$ cat src/rtl/core_run_ctrl_pkg.sv
// Shared definitions for the core run sequencer: state encodings, default widths
// and a small state-decode helper.
package core_run_ctrl_pkg;

  localparam logic [1:0] ST_IDLE  = 2'd0;
  localparam logic [1:0] ST_RESET = 2'd1;
  localparam logic [1:0] ST_RUN   = 2'd2;
  localparam logic [1:0] ST_DONE  = 2'd3;

  localparam int DEF_IN_W       = 8;
  localparam int DEF_OUT_W      = 10;
  localparam int DEF_RST_CYCLES = 5;
  localparam int DEF_TIMEOUT    = 800;
  localparam int DEF_CNT_W      = 16;

  function automatic logic st_busy(input logic [1:0] st);
    return (st == ST_RESET) || (st == ST_RUN);
  endfunction

endpackage

$ cat src/rtl/core_run_ctrl_cycle_counter.sv
// Up-counter with synchronous clear, count enable and a terminal-count compare.
// Used for the PC-reset dwell and for the RUN cycle count.
module ctrl_cycle_counter #(
  parameter int CNT_W = 16
) (
  input  logic             clk,
  input  logic             rst,
  input  logic             clr,
  input  logic             en,
  input  logic [CNT_W-1:0] tc_val,
  output logic [CNT_W-1:0] count,
  output logic             tc
);

  always_ff @(posedge clk or negedge rst) begin
    if (!rst) begin
      count <= '0;
    end else if (clr) begin
      count <= '0;
    end else if (en) begin
      count <= count + CNT_W'(1);
    end
  end

  // Compares the current value, so tc is seen during the cycle that holds tc_val.
  assign tc = (count == tc_val);

endmodule

$ cat src/rtl/core_run_ctrl.sv
// Run sequencer for the pipelined core: holds the core in PC reset, releases it,
// waits for halt or timeout, captures the result and offers it via valid/ack.
module core_run_ctrl
  import core_run_ctrl_pkg::*;
#(
  parameter int IN_W       = DEF_IN_W,
  parameter int OUT_W      = DEF_OUT_W,
  parameter int RST_CYCLES = DEF_RST_CYCLES,
  parameter int TIMEOUT    = DEF_TIMEOUT,
  parameter int CNT_W      = DEF_CNT_W
) (
  input  logic             clk,
  input  logic             rst,
  input  logic             start,
  input  logic             abort,
  input  logic [IN_W-1:0]  in_data,
  input  logic             result_ack,
  input  logic             core_halt,
  input  logic [OUT_W-1:0] core_out,
  output logic             core_pc_rst,
  output logic [IN_W-1:0]  core_in,
  output logic [OUT_W-1:0] result,
  output logic             result_valid,
  output logic             timed_out,
  output logic             busy,
  output logic [CNT_W-1:0] cycle_count,
  output logic [1:0]       dbg_state,
  output logic [CNT_W-1:0] dbg_dwell
);

  // Result handshake: result_valid rises on capture and stays high with result,
  // timed_out and cycle_count frozen until a cycle with result_ack=1 or start=1;
  // that edge drops result_valid. There is no backpressure on the core side.

  logic [1:0] state;
  logic [1:0] state_nx;
  logic       accept;
  logic       capture;
  logic       dwell_tc;
  logic       run_tc;

  always_comb begin
    state_nx = state;
    accept   = 1'b0;
    capture  = 1'b0;
    case (state)
      ST_IDLE: begin
        if (start && !abort) begin
          accept   = 1'b1;
          state_nx = ST_RESET;
        end
      end
      ST_RESET: begin
        if (abort) begin
          state_nx = ST_IDLE;
        end else if (dwell_tc) begin
          state_nx = ST_RUN;
        end
      end
      ST_RUN: begin
        if (abort) begin
          state_nx = ST_IDLE;
        end else if (core_halt || run_tc) begin
          capture  = 1'b1;
          state_nx = ST_DONE;
        end
      end
      ST_DONE: begin
        // A start here doubles as the acknowledge of the pending result.
        if (start) begin
          accept   = 1'b1;
          state_nx = ST_RESET;
        end else if (result_ack) begin
          state_nx = ST_IDLE;
        end
      end
      default: state_nx = ST_IDLE;
    endcase
  end

  ctrl_cycle_counter #(.CNT_W(CNT_W)) u_dwell (
    .clk    (clk),
    .rst    (rst),
    .clr    (accept),
    .en     (state == ST_RESET),
    .tc_val (CNT_W'(RST_CYCLES - 1)),
    .count  (dbg_dwell),
    .tc     (dwell_tc)
  );

  // Abort freezes the count; the capture cycle itself is still counted.
  ctrl_cycle_counter #(.CNT_W(CNT_W)) u_run (
    .clk    (clk),
    .rst    (rst),
    .clr    (accept),
    .en     ((state == ST_RUN) && !abort),
    .tc_val (CNT_W'(TIMEOUT - 1)),
    .count  (cycle_count),
    .tc     (run_tc)
  );

  always_ff @(posedge clk or negedge rst) begin
    if (!rst) begin
      state        <= ST_IDLE;
      core_pc_rst  <= 1'b1;
      core_in      <= '0;
      result       <= '0;
      result_valid <= 1'b0;
      timed_out    <= 1'b0;
      busy         <= 1'b0;
    end else begin
      state        <= state_nx;
      core_pc_rst  <= (state_nx != ST_RUN);
      busy         <= st_busy(state_nx);
      result_valid <= (state_nx == ST_DONE);
      if (accept) begin
        core_in   <= in_data;
        timed_out <= 1'b0;
      end
      if (capture) begin
        result    <= core_out;
        timed_out <= !core_halt;
      end
    end
  end

  assign dbg_state = state;

endmodule
$ cat config.mk
export PLATFORM = ihp-sg13g2
export DESIGN_NAME = core_run_ctrl
export DESIGN_NICKNAME = d
export VERILOG_FILES = /design/src/rtl/core_run_ctrl_pkg.sv /design/src/rtl/core_run_ctrl_cycle_counter.sv /design/src/rtl/core_run_ctrl.sv
export SDC_FILE = /design/constraint.sdc
export NUM_CORES = 1
export LEC_CHECK = 0
export BUFFER_PORTS_ARGS = -buffer_cell sg13g2_buf_2
export CAP_MARGIN = 25
export CORE_UTILIZATION = 40
export CTS_CLUSTER_SIZE = 6
export DETAILED_ROUTE_END_ITERATION = 8
export PLACE_DENSITY_LB_ADDON = 0.25
export SLEW_MARGIN = 10
export SYNTH_ARGS = -nofsm -noshare
export SYNTH_HDL_FRONTEND = slang
export SYNTH_HIERARCHICAL = 1
export SYNTH_SLANG_ARGS = --single-unit
$ cat constraint.sdc
create_clock -name clk -period 1.8 [get_ports clk]
set_clock_uncertainty 0.05 [all_clocks]
set_input_delay 0.09 -clock clk [delete_from_list [all_inputs] [get_ports clk]]
set_output_delay 0.09 -clock clk [all_outputs]
set_load 0.005 [all_outputs]
==> results of run 1 <==
routing by layer:
metal / share of wire / GRT usage / vias to the layer above
Metal4: 0.012 / 0.000822 / 0
Metal2: 0.58 / 0.163 / 942
Metal1: - / - / 1217
Metal3: 0.41 / 0.0959 / 22
Metal5: 0 / 0 / -
metrics by stage:
step,hold slack [ps],power [mW],util,std cells
floorplan,121,1.95,-,304
global placement,207,2.07,0.497,394
detailed placement,212,2.08,0.497,394
CTS,46.5,2.55,0.532,422
global route,35.0,2.62,0.532,422
finish,54.8,2.52,0.532,422
registers in the layout, indices dropped and copies added (netlist names), 2 cells and up:
signal	flops
u_run/count	16
u_dwell/count	16
core_in	8
result	10
dbg_state	2
report_power, final:
part | total [mW] | internal [mW] | switching, mW
Clock | 0.441 | 0.185 | 0.256
Sequential | 1.82 | 1.77 | 0.0441
Combinational | 0.258 | 0.148 | 0.110
Total | 2.52 | 2.11 | 0.410
Yosys cell counts, drive strengths merged:
cell type   n
a22oi       2
o21ai       2
inv        13
and2        1
nor2b       7
nor2       42
tielo       1
dfrbpq     56
nand2      10
nand4      14
nand2b      1
nor3        9
xnor2      55
xor2        4
buf        11
nand3       8
nor4        8
tiehi       1
and3        3
or3         1
mux2       25
cell type report:
type,count,area share
sequential,56,0.411
timing repair buffer,120,0.178
clock buffer,9,0.0196
tie,32,0.0348
multi-input combinational,192,0.345
inverter,13,0.0106
cells by family after synthesis:
logic type | Yosys count | synth area share
and+or+nand+nor | 104 | 0.182
xor gates and xnor gates | 59 | 0.163
DFF | 56 | 0.523
muxes | 25 | 0.0865
buffers and inverters | 24 | 0.0353
AOI/OAI and AO/OA | 4 | 0.00760
other | 2 | 0.00277
worst paths after layout:
path / to / slack [ps] / cells past startpoint
worst max-delay path: u_run/count[9]$_DFFE_PN0P_ / 210 / 7
worst min-delay path: u_run/count[5]$_DFFE_PN0P_ / 50 / 1
worst max register to register: u_run/count[9]$_DFFE_PN0P_ / 210 / 7
worst min register to register: timed_out$_DFFE_PN0P_ / 260 / 2
max in group asynchronous: core_in[6]$_DFFE_PN0P_ / 1130 / 3
min in group clk: result_valid$_DFF_PN0_ / 150 / 4
cell usage in the layout, fill, tap and decap left out, drive strengths merged, types with 10 or more instances in the layout:
cell type	count
buf	110
dfrbpq	56
nand2	10
inv	13
nor2	42
mux2	25
tielo	24
xnor2	55
nand4	14
dlygate4sd3	19
==> results.md, run 1 <==
- Dpl cell area: 6230 sq um
- Resize count post-CTS: 0
- Slack of the critical path: 215 ps
- Routed WL per cell: 23.7 um
- Design area: 6670 sq um
- Total track usage: 0.0631
- Dominant cell type by area after synthesis: dfrbpq_1
- Max-Cap Viols: 0
- LEAKAGE: 397 nW
- Metal2 Routed Length: 5.81 mm
- Reg2reg start: dbg_state[1]$_DFF_PN0_
- Footprint of the multi-input gates: 2300 sq um
- Area share of the largest cell type after synthesis: 0.523
- Tcrit/Tclk final: 0.881
- Fin crit period: 1590 ps
- Via Count: 2181
- CP max FO: 7
- Least-Margin Pin Slew: 343 ps
- DR pass1 iterations: 4
- Area taken by flip-flops and latches: 2740 sq um
- Die W: 150 um
- Rows: 29
- Worst Setup Path Type: flip-flop to flip-flop
- HPWL after detailed placement: 7.78 mm
- Placer congestion estimate: 0.488
- DR WL Metal4: 117 um
- Max-fanout violation count: 0
- Final net count: 448
- DRC viols: 0
- Clk sinks: 56
- Routed Antenna Nets: 0
- Synth warn: 5
- Worst VDD drop: 3.61 mV
- Largest cells by area after synthesis: dfrbpq_1 (52%), xnor2_1 (15%), mux2_1 (8.6%), nor2_1 (5.8%), nand4_1 (2.9%)
- Slowest-stage cell, CP: nand4_1
- Vias in the first global route: 2391
- Top delay family on crit path: simple AND/OR/NAND/NOR gates
- Die area: 22400 sq um
- Drt initial violations: 121
- Yosys reg bits: 56
- Critical Path RT: 1880 ps
- Share of cells above drive strength 1: 0.227
- H-tree levels: 3
- Port Buffers: 79
- CTS tree: done
- Worst hold path type: input port to asynchronous set/reset pin
- Initial core utilization: 0.419
- RSZ-0062 raised after global routing: no
- Setup_tns: 0 ps
- Worst-Skew Late Latency: 240 ps
- Post-synth cell types: 27
- Fin. Hold Viols: 0
- PwrDens: 377 nW/um^2
- Post-synthesis cell area: 5250 sq um
- Postcts setup bufs: 0
- Max clock buf depth: 2
- Register area share after synthesis: 0.523
- Worst Path Arrival: 1660 ps
- Die height: 150 um
- Slowest stage delay, CP: 330 ps
- Total Routed Length: 10.0 mm
- Status: complete, no violations
- GR Overflow Total: 0
- Max-slew headroom: 0.863
- Slew Limit Fails: 0
- Initial antenna violation count: 0
- Metal3 wire len: 4.08 mm
- Worst Setup SP: dbg_state[1]$_DFF_PN0_
- Global-route wire length before repair: 15.7 mm
- N_diodes: 0
- Via density: 5.17
- WP buf/inv: 1
- Most Frequent Cell on Critical Path: nor2_1
- Crit-path cells: nand2b_2 -> nor2_1 -> nand4_1 -> buf_1 -> nor4_1 -> xnor2_1 -> nor2_1
- Largest net degree at the start of global routing: 9
- I/O pin count: 80
- Area Overhead vs Synth: 27.1%
- Endpoints failing setup: 0
- Tapcell count: 0
- Hold buffers post-CTS: 19
- Highest clock rate: 631 MHz
- Clock buffer count from CTS: 9
- Worst slack, placed: 254 ps
- Reg clk slew, reported paths: 50 ps
- Core area: 12500 sq um
- Critical path startpoint category: flip-flop
- Root Driver: buf_4
- Filler cells: 723
- Worst setup EP type: flip-flop
- Post-synthesis average cell area: 19.1 sq um
- Cell count after synthesis: 274
No activity file was read; power rests on OpenSTA's default activity.
==> run 2, diff against run 1 <==
Settings changed: SYNTH_HIERARCHICAL 1 to not set.
==> run 2 against run 1 <==
- synthesized area decreased by 8.1%
- final area decreased by 9.6%
- largest cell class unchanged
- maximum frequency up 7.3%
- highest routed layer unchanged
- synthesized cell count decreased by 9.1%
- first-iteration DRC count increased by 17%
- sequential cell count unchanged
- non-clock buffer count up 2
==> results.md, run 2 <==
- Synth Flop Type: dfrbpq_1 (unchanged)
- Post-synthesis cell area: 4820 sq um (was 5250 sq um)
- Commonest non-fill, non-tap cells in the layout: buf_2 (80), dfrbpq_1 (56), nor2_1 (35), buf_1 (22), dlygate4sd3_1 (20) (was buf_2 (80), dfrbpq_1 (56), xnor2_1 (55), nor2_1 (42), mux2_1 (25))
- Dominant cell type by area after synthesis: dfrbpq_1 (unchanged)
- Status: complete, no violations (unchanged)
- N_diodes: 0 (unchanged)
- Worst r2r dst: result[6]$_DFFE_PN0P_ (was u_run/count[9]$_DFFE_PN0P_)
- Design area: 6030 sq um (was 6670 sq um)
- Highest clock rate: 677 MHz (was 631 MHz)
- PwrDens: 490 nW/um^2 (was 377 nW/um^2)
- Largest net degree at the start of global routing: 9 (unchanged)
- Post-synthesis average cell area: 19.4 sq um (was 19.1 sq um)
- Dpl cell area: 5570 sq um (was 6230 sq um)
- Tapcell count: 0 (unchanged)
- Rows: 28 (was 29)
- Post-synthesis compound-gate area fraction: 0.0482 (was 0.00760)
- Share of cells above drive strength 1: 0.247 (was 0.227)
- DRC viols: 0 (unchanged)
- Worst Setup SP: u_run.count[11]$_DFFE_PN0P_ (was dbg_state[1]$_DFF_PN0_)
- Synth warn: 1 (was 5)
- LEAKAGE: 381 nW (was 397 nW)
- Via density: 5.86 (was 5.17)
- Global-route wire length before repair: 14.8 mm (was 15.7 mm)
- Initial antenna violation count: 0 (unchanged)
- CP max FO: 8 (was 7)
- I/O pin count: 80 (unchanged)
- Final net count: 395 (was 448)
- Die height: 145 um (was 150 um)
- Worst Setup Path Type: flip-flop to flip-flop (unchanged)
- Hold slack: 59.9 ps (was 54.8 ps)
- Critical path endpoint: result[6]$_DFFE_PN0P_ (was u_run/count[9]$_DFFE_PN0P_)
- Clk sinks: 56 (unchanged)
- DR pass1 iterations: 4 (unchanged)
- Endpoints failing setup: 0 (unchanged)
- Max-Cap Viols: 0 (unchanged)
- Final Total Pwr: 2.95 mW (was 2.52 mW)
- Max clock buf depth: 2 (unchanged)
- Placer congestion estimate: 0.529 (was 0.488)
- Via Count: 2161 (was 2181)
- Resize count post-CTS: 0 (unchanged)
- Initial core utilization: 0.416 (was 0.419)
- Simple-Gate Fraction of Synth Area: 0.202 (was 0.182)
- Largest regs: u_dwell.count x16, u_run.count x16, result x10 (was u_dwell/count x16, u_run/count x16, result x10)
- CTS tree: done (unchanged)
- Post-synth top cells: dfrbpq_1 (56), nor2_1 (35), mux2_1 (19) (was dfrbpq_1 (56), xnor2_1 (55), nor2_1 (42))
- Critical Path RT: 1880 ps (about the same)
- # placed instances: 340 (was 394)
- Total track usage: 0.0621 (was 0.0631)
- Setup_tns: 0 ps (unchanged)
- Yosys reg bits: 56 (unchanged)
- Fin. Hold Viols: 0 (unchanged)
- Post-synth cell types: 30 (was 27)
- Reg2reg start: u_run.count[11]$_DFFE_PN0P_ (was dbg_state[1]$_DFF_PN0_)
- Largest cells by area after synthesis: dfrbpq_1 (57%), mux2_1 (7.2%), nor2_1 (5.3%), xor2_1 (4.2%), nand4_1 (2.9%) (was dfrbpq_1 (52%), xnor2_1 (15%), mux2_1 (8.6%), nor2_1 (5.8%), nand4_1 (2.9%))
- Clock buffer count from CTS: 9 (unchanged)
- Core area: 11600 sq um (was 12500 sq um)
- Finished Layout Cells: 369 (was 422)
- Postcts setup bufs: 0 (unchanged)
- Worst Path Arrival: 1550 ps (was 1660 ps)
- Largest family of logic cells by synthesized area: simple AND/OR/NAND/NOR gates (unchanged)
- Worst setup EP type: flip-flop (unchanged)
- GR Overflow Total: 0 (unchanged)
- Total Routed Length: 9.43 mm (was 10.0 mm)
- Fraction of synthesized area in multiplexers: 0.0715 (was 0.0865)
- HPWL after detailed placement: 7.22 mm (was 7.78 mm)
- Port Buffers: 79 (unchanged)
- Max-fanout violation count: 0 (unchanged)
- Worst r2r path cells: 6 (was 7)
- Vias in the first global route: 2253 (was 2391)
- Drt initial violations: 141 (was 121)
- Syn_nets: 273
- Routed Antenna Nets: 0 (unchanged)
- Routed WL per cell: 25.6 um (was 23.7 um)
- Area share of the largest cell type after synthesis: 0.569 (was 0.523)
- Post-synthesis xor/xnor area fraction: 0.0693 (was 0.163)
- R2r setup slk: 320 ps (was 210 ps)
- Worst hold path type: input port to flip-flop (was input port to asynchronous set/reset pin)
- Least-Margin Pin Slew: 290 ps (was 343 ps)
- Dominant cell by count in the synthesized netlist: dfrbpq_1 (unchanged)
- Commonest non-fill, non-tap cell in the layout: buf_2 (unchanged)
- Worst-Skew Late Latency: 240 ps (about the same)
- Die W: 145 um (was 150 um)
- Root Driver: buf_4 (unchanged)
- RSZ-0062 raised after global routing: no (unchanged)
- Register area share after synthesis: 0.569 (was 0.523)
- H-tree levels: 3 (unchanged)
- Slew Limit Fails: 0 (unchanged)
- Tcrit/Tclk final: 0.821 (was 0.881)
- Worst VDD drop: 5.62 mV (was 3.61 mV)
- Fin crit period: 1480 ps (was 1590 ps)
- Reg clk slew, reported paths: 50 ps (about the same)
- Max-slew headroom: 0.885 (was 0.863)
- Critical path startpoint category: flip-flop (unchanged)
- Cell count after synthesis: 249 (was 274)
- Area Overhead vs Synth: 25.1% (was 27.1%)
- Die area: 21000 sq um (was 22400 sq um)
-- run 2: changes by cell type in the layout (fill, tap and decap cells not counted), moves of 5 or more --
cell      change
nor2b_1       -5
nand3b_1      +5
tielo        -24
and2_1        +6
xor2_1       +10
xnor2_1      -46
nor2_1        -7
a21oi_1       +9
o21ai_1      +12
tiehi         -8
mux2_1        -6
-- run 2: area by class of cell --
cell class	count	area (sq um)
clock buffer	9	131
fill	655	5550
inverter	11	59.9
multi-input combinational	171	1880
sequential	56	2740
timing repair buffer	122	1210
-- run 2: metrics by stage --
stage / setup slack (ps) / util
4_1_cts: 308 / 0.519
6_report: 322 / 0.521
5_1_grt: 114 / 0.521
3_5_place_dp: 316 / 0.481
2_1_floorplan: 601 / -
3_3_place_gp: 370 / 0.481
-- run 2: cells by family after synthesis --
kind of cell / after synthesis
flip-flops: 56
buffers and inverters: 22
multiplexers: 19
XOR/XNOR: 23
AO/OA/AOI/OAI: 25
AND/OR/NAND/NOR: 104
-- run 2: what timing repair did --
action                                  in CTS  in global routing
endpoints found under the setup margin       0                  0
hold buffers                                19                  1
endpoints found under the hold margin       19                  3
-- run 2: how the worst min path moves through the flow --
| stage | slack [ps] | to | cells after the start | start |
|---|---|---|---|---|
| 4_1_cts | 10 | u_dwell.count[9]$_DFFE_PN0P_ | 1 | rst |
| 3_3_place_gp | 210 | timed_out$_DFFE_PN0P_ | 2 | core_halt |
| 3_5_place_dp | 210 | timed_out$_DFFE_PN0P_ | 2 | core_halt |
| 2_1_floorplan | 120 | timed_out$_DFFE_PN0P_ | 1 | core_halt |
| 5_1_grt | 40 | u_run.count[0]$_DFFE_PN0P_ | 3 | abort |
| 6_report | 60 | u_run.count[0]$_DFFE_PN0P_ | 3 | abort |
-- run 2: critical path, cell delays in order (launching register included) --
cell	delay (ps)
dfrbpq_1	220
nor4_1	220
nand4_1	170
o21ai_1	110
and2_1	150
buf_1	220
mux2_1	210
-- run 2: routing by layer --
layer | vias up | wire length, um | share of wire | GRT usage
Metal1 | 1146 | - | - | -
Metal2 | 997 | 5120 | 0.54 | 0.159
Metal3 | 18 | 4270 | 0.45 | 0.0972
Metal4 | 0 | 42 | 0.0045 | 0
Metal5 | - | 0 | 0 | 0
-- run 2: power breakdown --
part / internal, mW / switching, mW / total [mW]
sequential: 1.95 / 0.0827 / 2.03
clock: 0.184 / 0.255 / 0.440
combinational: 0.273 / 0.208 / 0.481
==> run 3, diff against run 2 <==
Clock period 1.8 ns to 1.3 ns, I/O delays scaled along.
==> run 3 against run 2 <==
- sequential cell count did not move
- clock power rose by 37%
- non-clock buffer count rose by 22
- wire length fell by 1.4%
- highest routed layer is now Metal5
- count of clock-buffer cells in the layout did not move
==> results.md, run 3 (synthesized netlist as in run 2, its figures left out) <==
- Status: complete, no violations (unchanged)
- Area Overhead vs Synth: 30.0% (was 25.1%)
- Critical path startpoint category: flip-flop (unchanged)
- Worst hold path type: input port to flip-flop (unchanged)
- H-tree levels: 3 (unchanged)
- Worst Setup Path Type: flip-flop to flip-flop (unchanged)
- Drt initial violations: 80 (was 141)
- Max-fanout violation count: 0 (unchanged)
- Placer congestion estimate: 0.530 (was 0.529)
- Die height: 145 um (unchanged)
- Share of cells above drive strength 1: 0.271 (was 0.247)
- Die W: 145 um (unchanged)
- Filler cells: 650 (was 655)
- PwrDens: 658 nW/um^2 (was 490 nW/um^2)
- Total track usage: 0.0616 (was 0.0621)
- Reg clk slew, reported paths: 50 ps (about the same)
- Critical Path RT: 1360 ps (was 1880 ps)
- CTS tree: done (unchanged)
- Vias in the first global route: 2251 (was 2253)
- Clock buffer count from CTS: 9 (unchanged)
- Slew Limit Fails: 0 (unchanged)
- HPWL after detailed placement: 7.15 mm (was 7.22 mm)
- Least-Margin Pin Slew: 222 ps (was 290 ps)
- RSZ-0062 raised after global routing: yes (was no)
- Routed Antenna Nets: 0 (unchanged)
- Max clock buf depth: 2 (unchanged)
- Most Frequent Cell on Critical Path: and4_1
- Commonest non-fill, non-tap cell in the layout: buf_2 (unchanged)
- Crit-path cells: and4_1 -> and4_1 -> buf_2 -> nand3_1 -> or3_1 -> a21oi_1 (was nor4_1 -> nand4_1 -> o21ai_1 -> and2_1 -> buf_1 -> mux2_1)
- Core area: 11600 sq um (unchanged)
- N_diodes: 0 (unchanged)
- LEAKAGE: 367 nW (was 381 nW)
- Max-slew headroom: 0.912 (was 0.885)
- # placed instances: 360 (was 340)
- Final Total Pwr: 4.12 mW (was 2.95 mW)
- Dpl cell area: 5760 sq um (was 5570 sq um)
- Fin. Hold Viols: 0 (unchanged)
- Via Count: 2106 (was 2161)
- Port Buffers: 79 (unchanged)
- Total Routed Length: 9.29 mm (was 9.43 mm)
- Root Driver: buf_4 (unchanged)
- Endpoints failing setup: 0 (unchanged)
- Die area: 21000 sq um (unchanged)
- Worst Path Arrival: 1270 ps (was 1550 ps)
- Slowest-stage cell, CP: dfrbpq_1 (unchanged)
- Worst VDD drop: 7.83 mV (was 5.62 mV)
- DRC viols: 0 (unchanged)
- Fin crit period: 1210 ps (was 1480 ps)
- Initial core utilization: 0.416 (unchanged)
- Via density: 5.39 (was 5.86)
- CP max FO: 7 (was 8)
- Worst setup EP type: flip-flop (unchanged)
- Slowest stage delay, CP: 190 ps (was 220 ps)
- GR Overflow Total: 0 (unchanged)
- Design area: 6270 sq um (was 6030 sq um)
- Largest regs: u_dwell.count x16, u_run.count x16, result x10 (unchanged)
- Routed WL per cell: 23.8 um (was 25.6 um)
- Finished Layout Cells: 391 (was 369)
- I/O pin count: 80 (unchanged)
- Final net count: 417 (was 395)
- Tapcell count: 0 (unchanged)
- DR pass1 iterations: 4 (unchanged)
- Tcrit/Tclk final: 0.934 (was 0.821)
- Setup_tns: 0 ps (unchanged)
- Hold slack: 45.5 ps (was 59.9 ps)
- Worst-Skew Late Latency: 240 ps (about the same)
- Initial antenna violation count: 0 (unchanged)
- Clk sinks: 56 (unchanged)
- Global-route wire length before repair: 14.7 mm (was 14.8 mm)
- Commonest non-fill, non-tap cells in the layout: buf_2 (88), dfrbpq_1 (56), nor2_1 (35), buf_1 (34), dlygate4sd3_1 (20) (was buf_2 (80), dfrbpq_1 (56), nor2_1 (35), buf_1 (22), dlygate4sd3_1 (20))
- Max-Cap Viols: 0 (unchanged)
- Rows: 28 (unchanged)
- Largest net degree at the start of global routing: 9 (unchanged)
- Highest clock rate: 824 MHz (was 677 MHz)
## run 3: cell count changes in the layout (fill, tap and decap cells not counted), sizes merged
cell | previous run | this run
buf | 111 | 133
## run 3: worst paths after layout
kind,start,end,slack (ps),depth (start not counted)
min in group asynchronous,rst,u_run.count[6]$_DFFE_PN0P_,370,2
max in group asynchronous,rst,result[4]$_DFFE_PN0P_,460,4
worst min register to register,timed_out$_DFFE_PN0P_,timed_out$_DFFE_PN0P_,270,2
worst max-delay path,u_run.count[3]$_DFFE_PN0P_,u_run.count[15]$_DFFE_PN0P_,90,6
worst max register to register,u_run.count[3]$_DFFE_PN0P_,u_run.count[15]$_DFFE_PN0P_,90,6
worst min-delay path,abort,u_run.count[0]$_DFFE_PN0P_,50,3
## run 3: layout make-up
cell class	count	area (sq um)	share of cell area
clock buffers	9	131	0.0209
inverters	11	59.9	0.00956
multi-input cells	171	1910	0.305
flip-flops and latches	56	2740	0.438
repair buffers	144	1420	0.226
## run 3: per-stage QoR
| step | utilization | worst slack, ps |
|---|---|---|
| detailed placement | 0.497 | 22.5 |
| floorplan | - | 101 |
| global placement | 0.497 | 66.3 |
| global route | 0.541 | -6.70 |
| CTS | 0.536 | 36.3 |
| finish | 0.541 | 86.1 |
## run 3: what timing repair did
action,in CTS,in global routing
hold buffers,19,1
hold endpoints to repair,19,2
setup buffers,0,2
pin swaps,0,2
resized for setup,1,6
endpoints found under the setup margin,1,20
## run 3: critical path: cells and delay by family, from the launching register on
kind / cells / cell delay, ps
buffers and inverters: 1 / 120
AO/OA/AOI/OAI: 1 / 70
flip-flops: 1 / 190
AND/OR/NAND/NOR: 4 / 660
## run 3: where the power goes
part           switching [mW]  internal (mW)
clock network           0.348          0.255
registers              0.0936           2.70
logic                   0.322          0.404
## run 3: per-layer routing
layer | wire length (um) | GRT usage | vias to the layer above
Metal1 | - | - | 1187
Metal2 | 5020 | 0.158 | 894
Metal3 | 4170 | 0.0962 | 21
Metal4 | 96 | 0 | 4
Metal5 | 10 | 0 | -
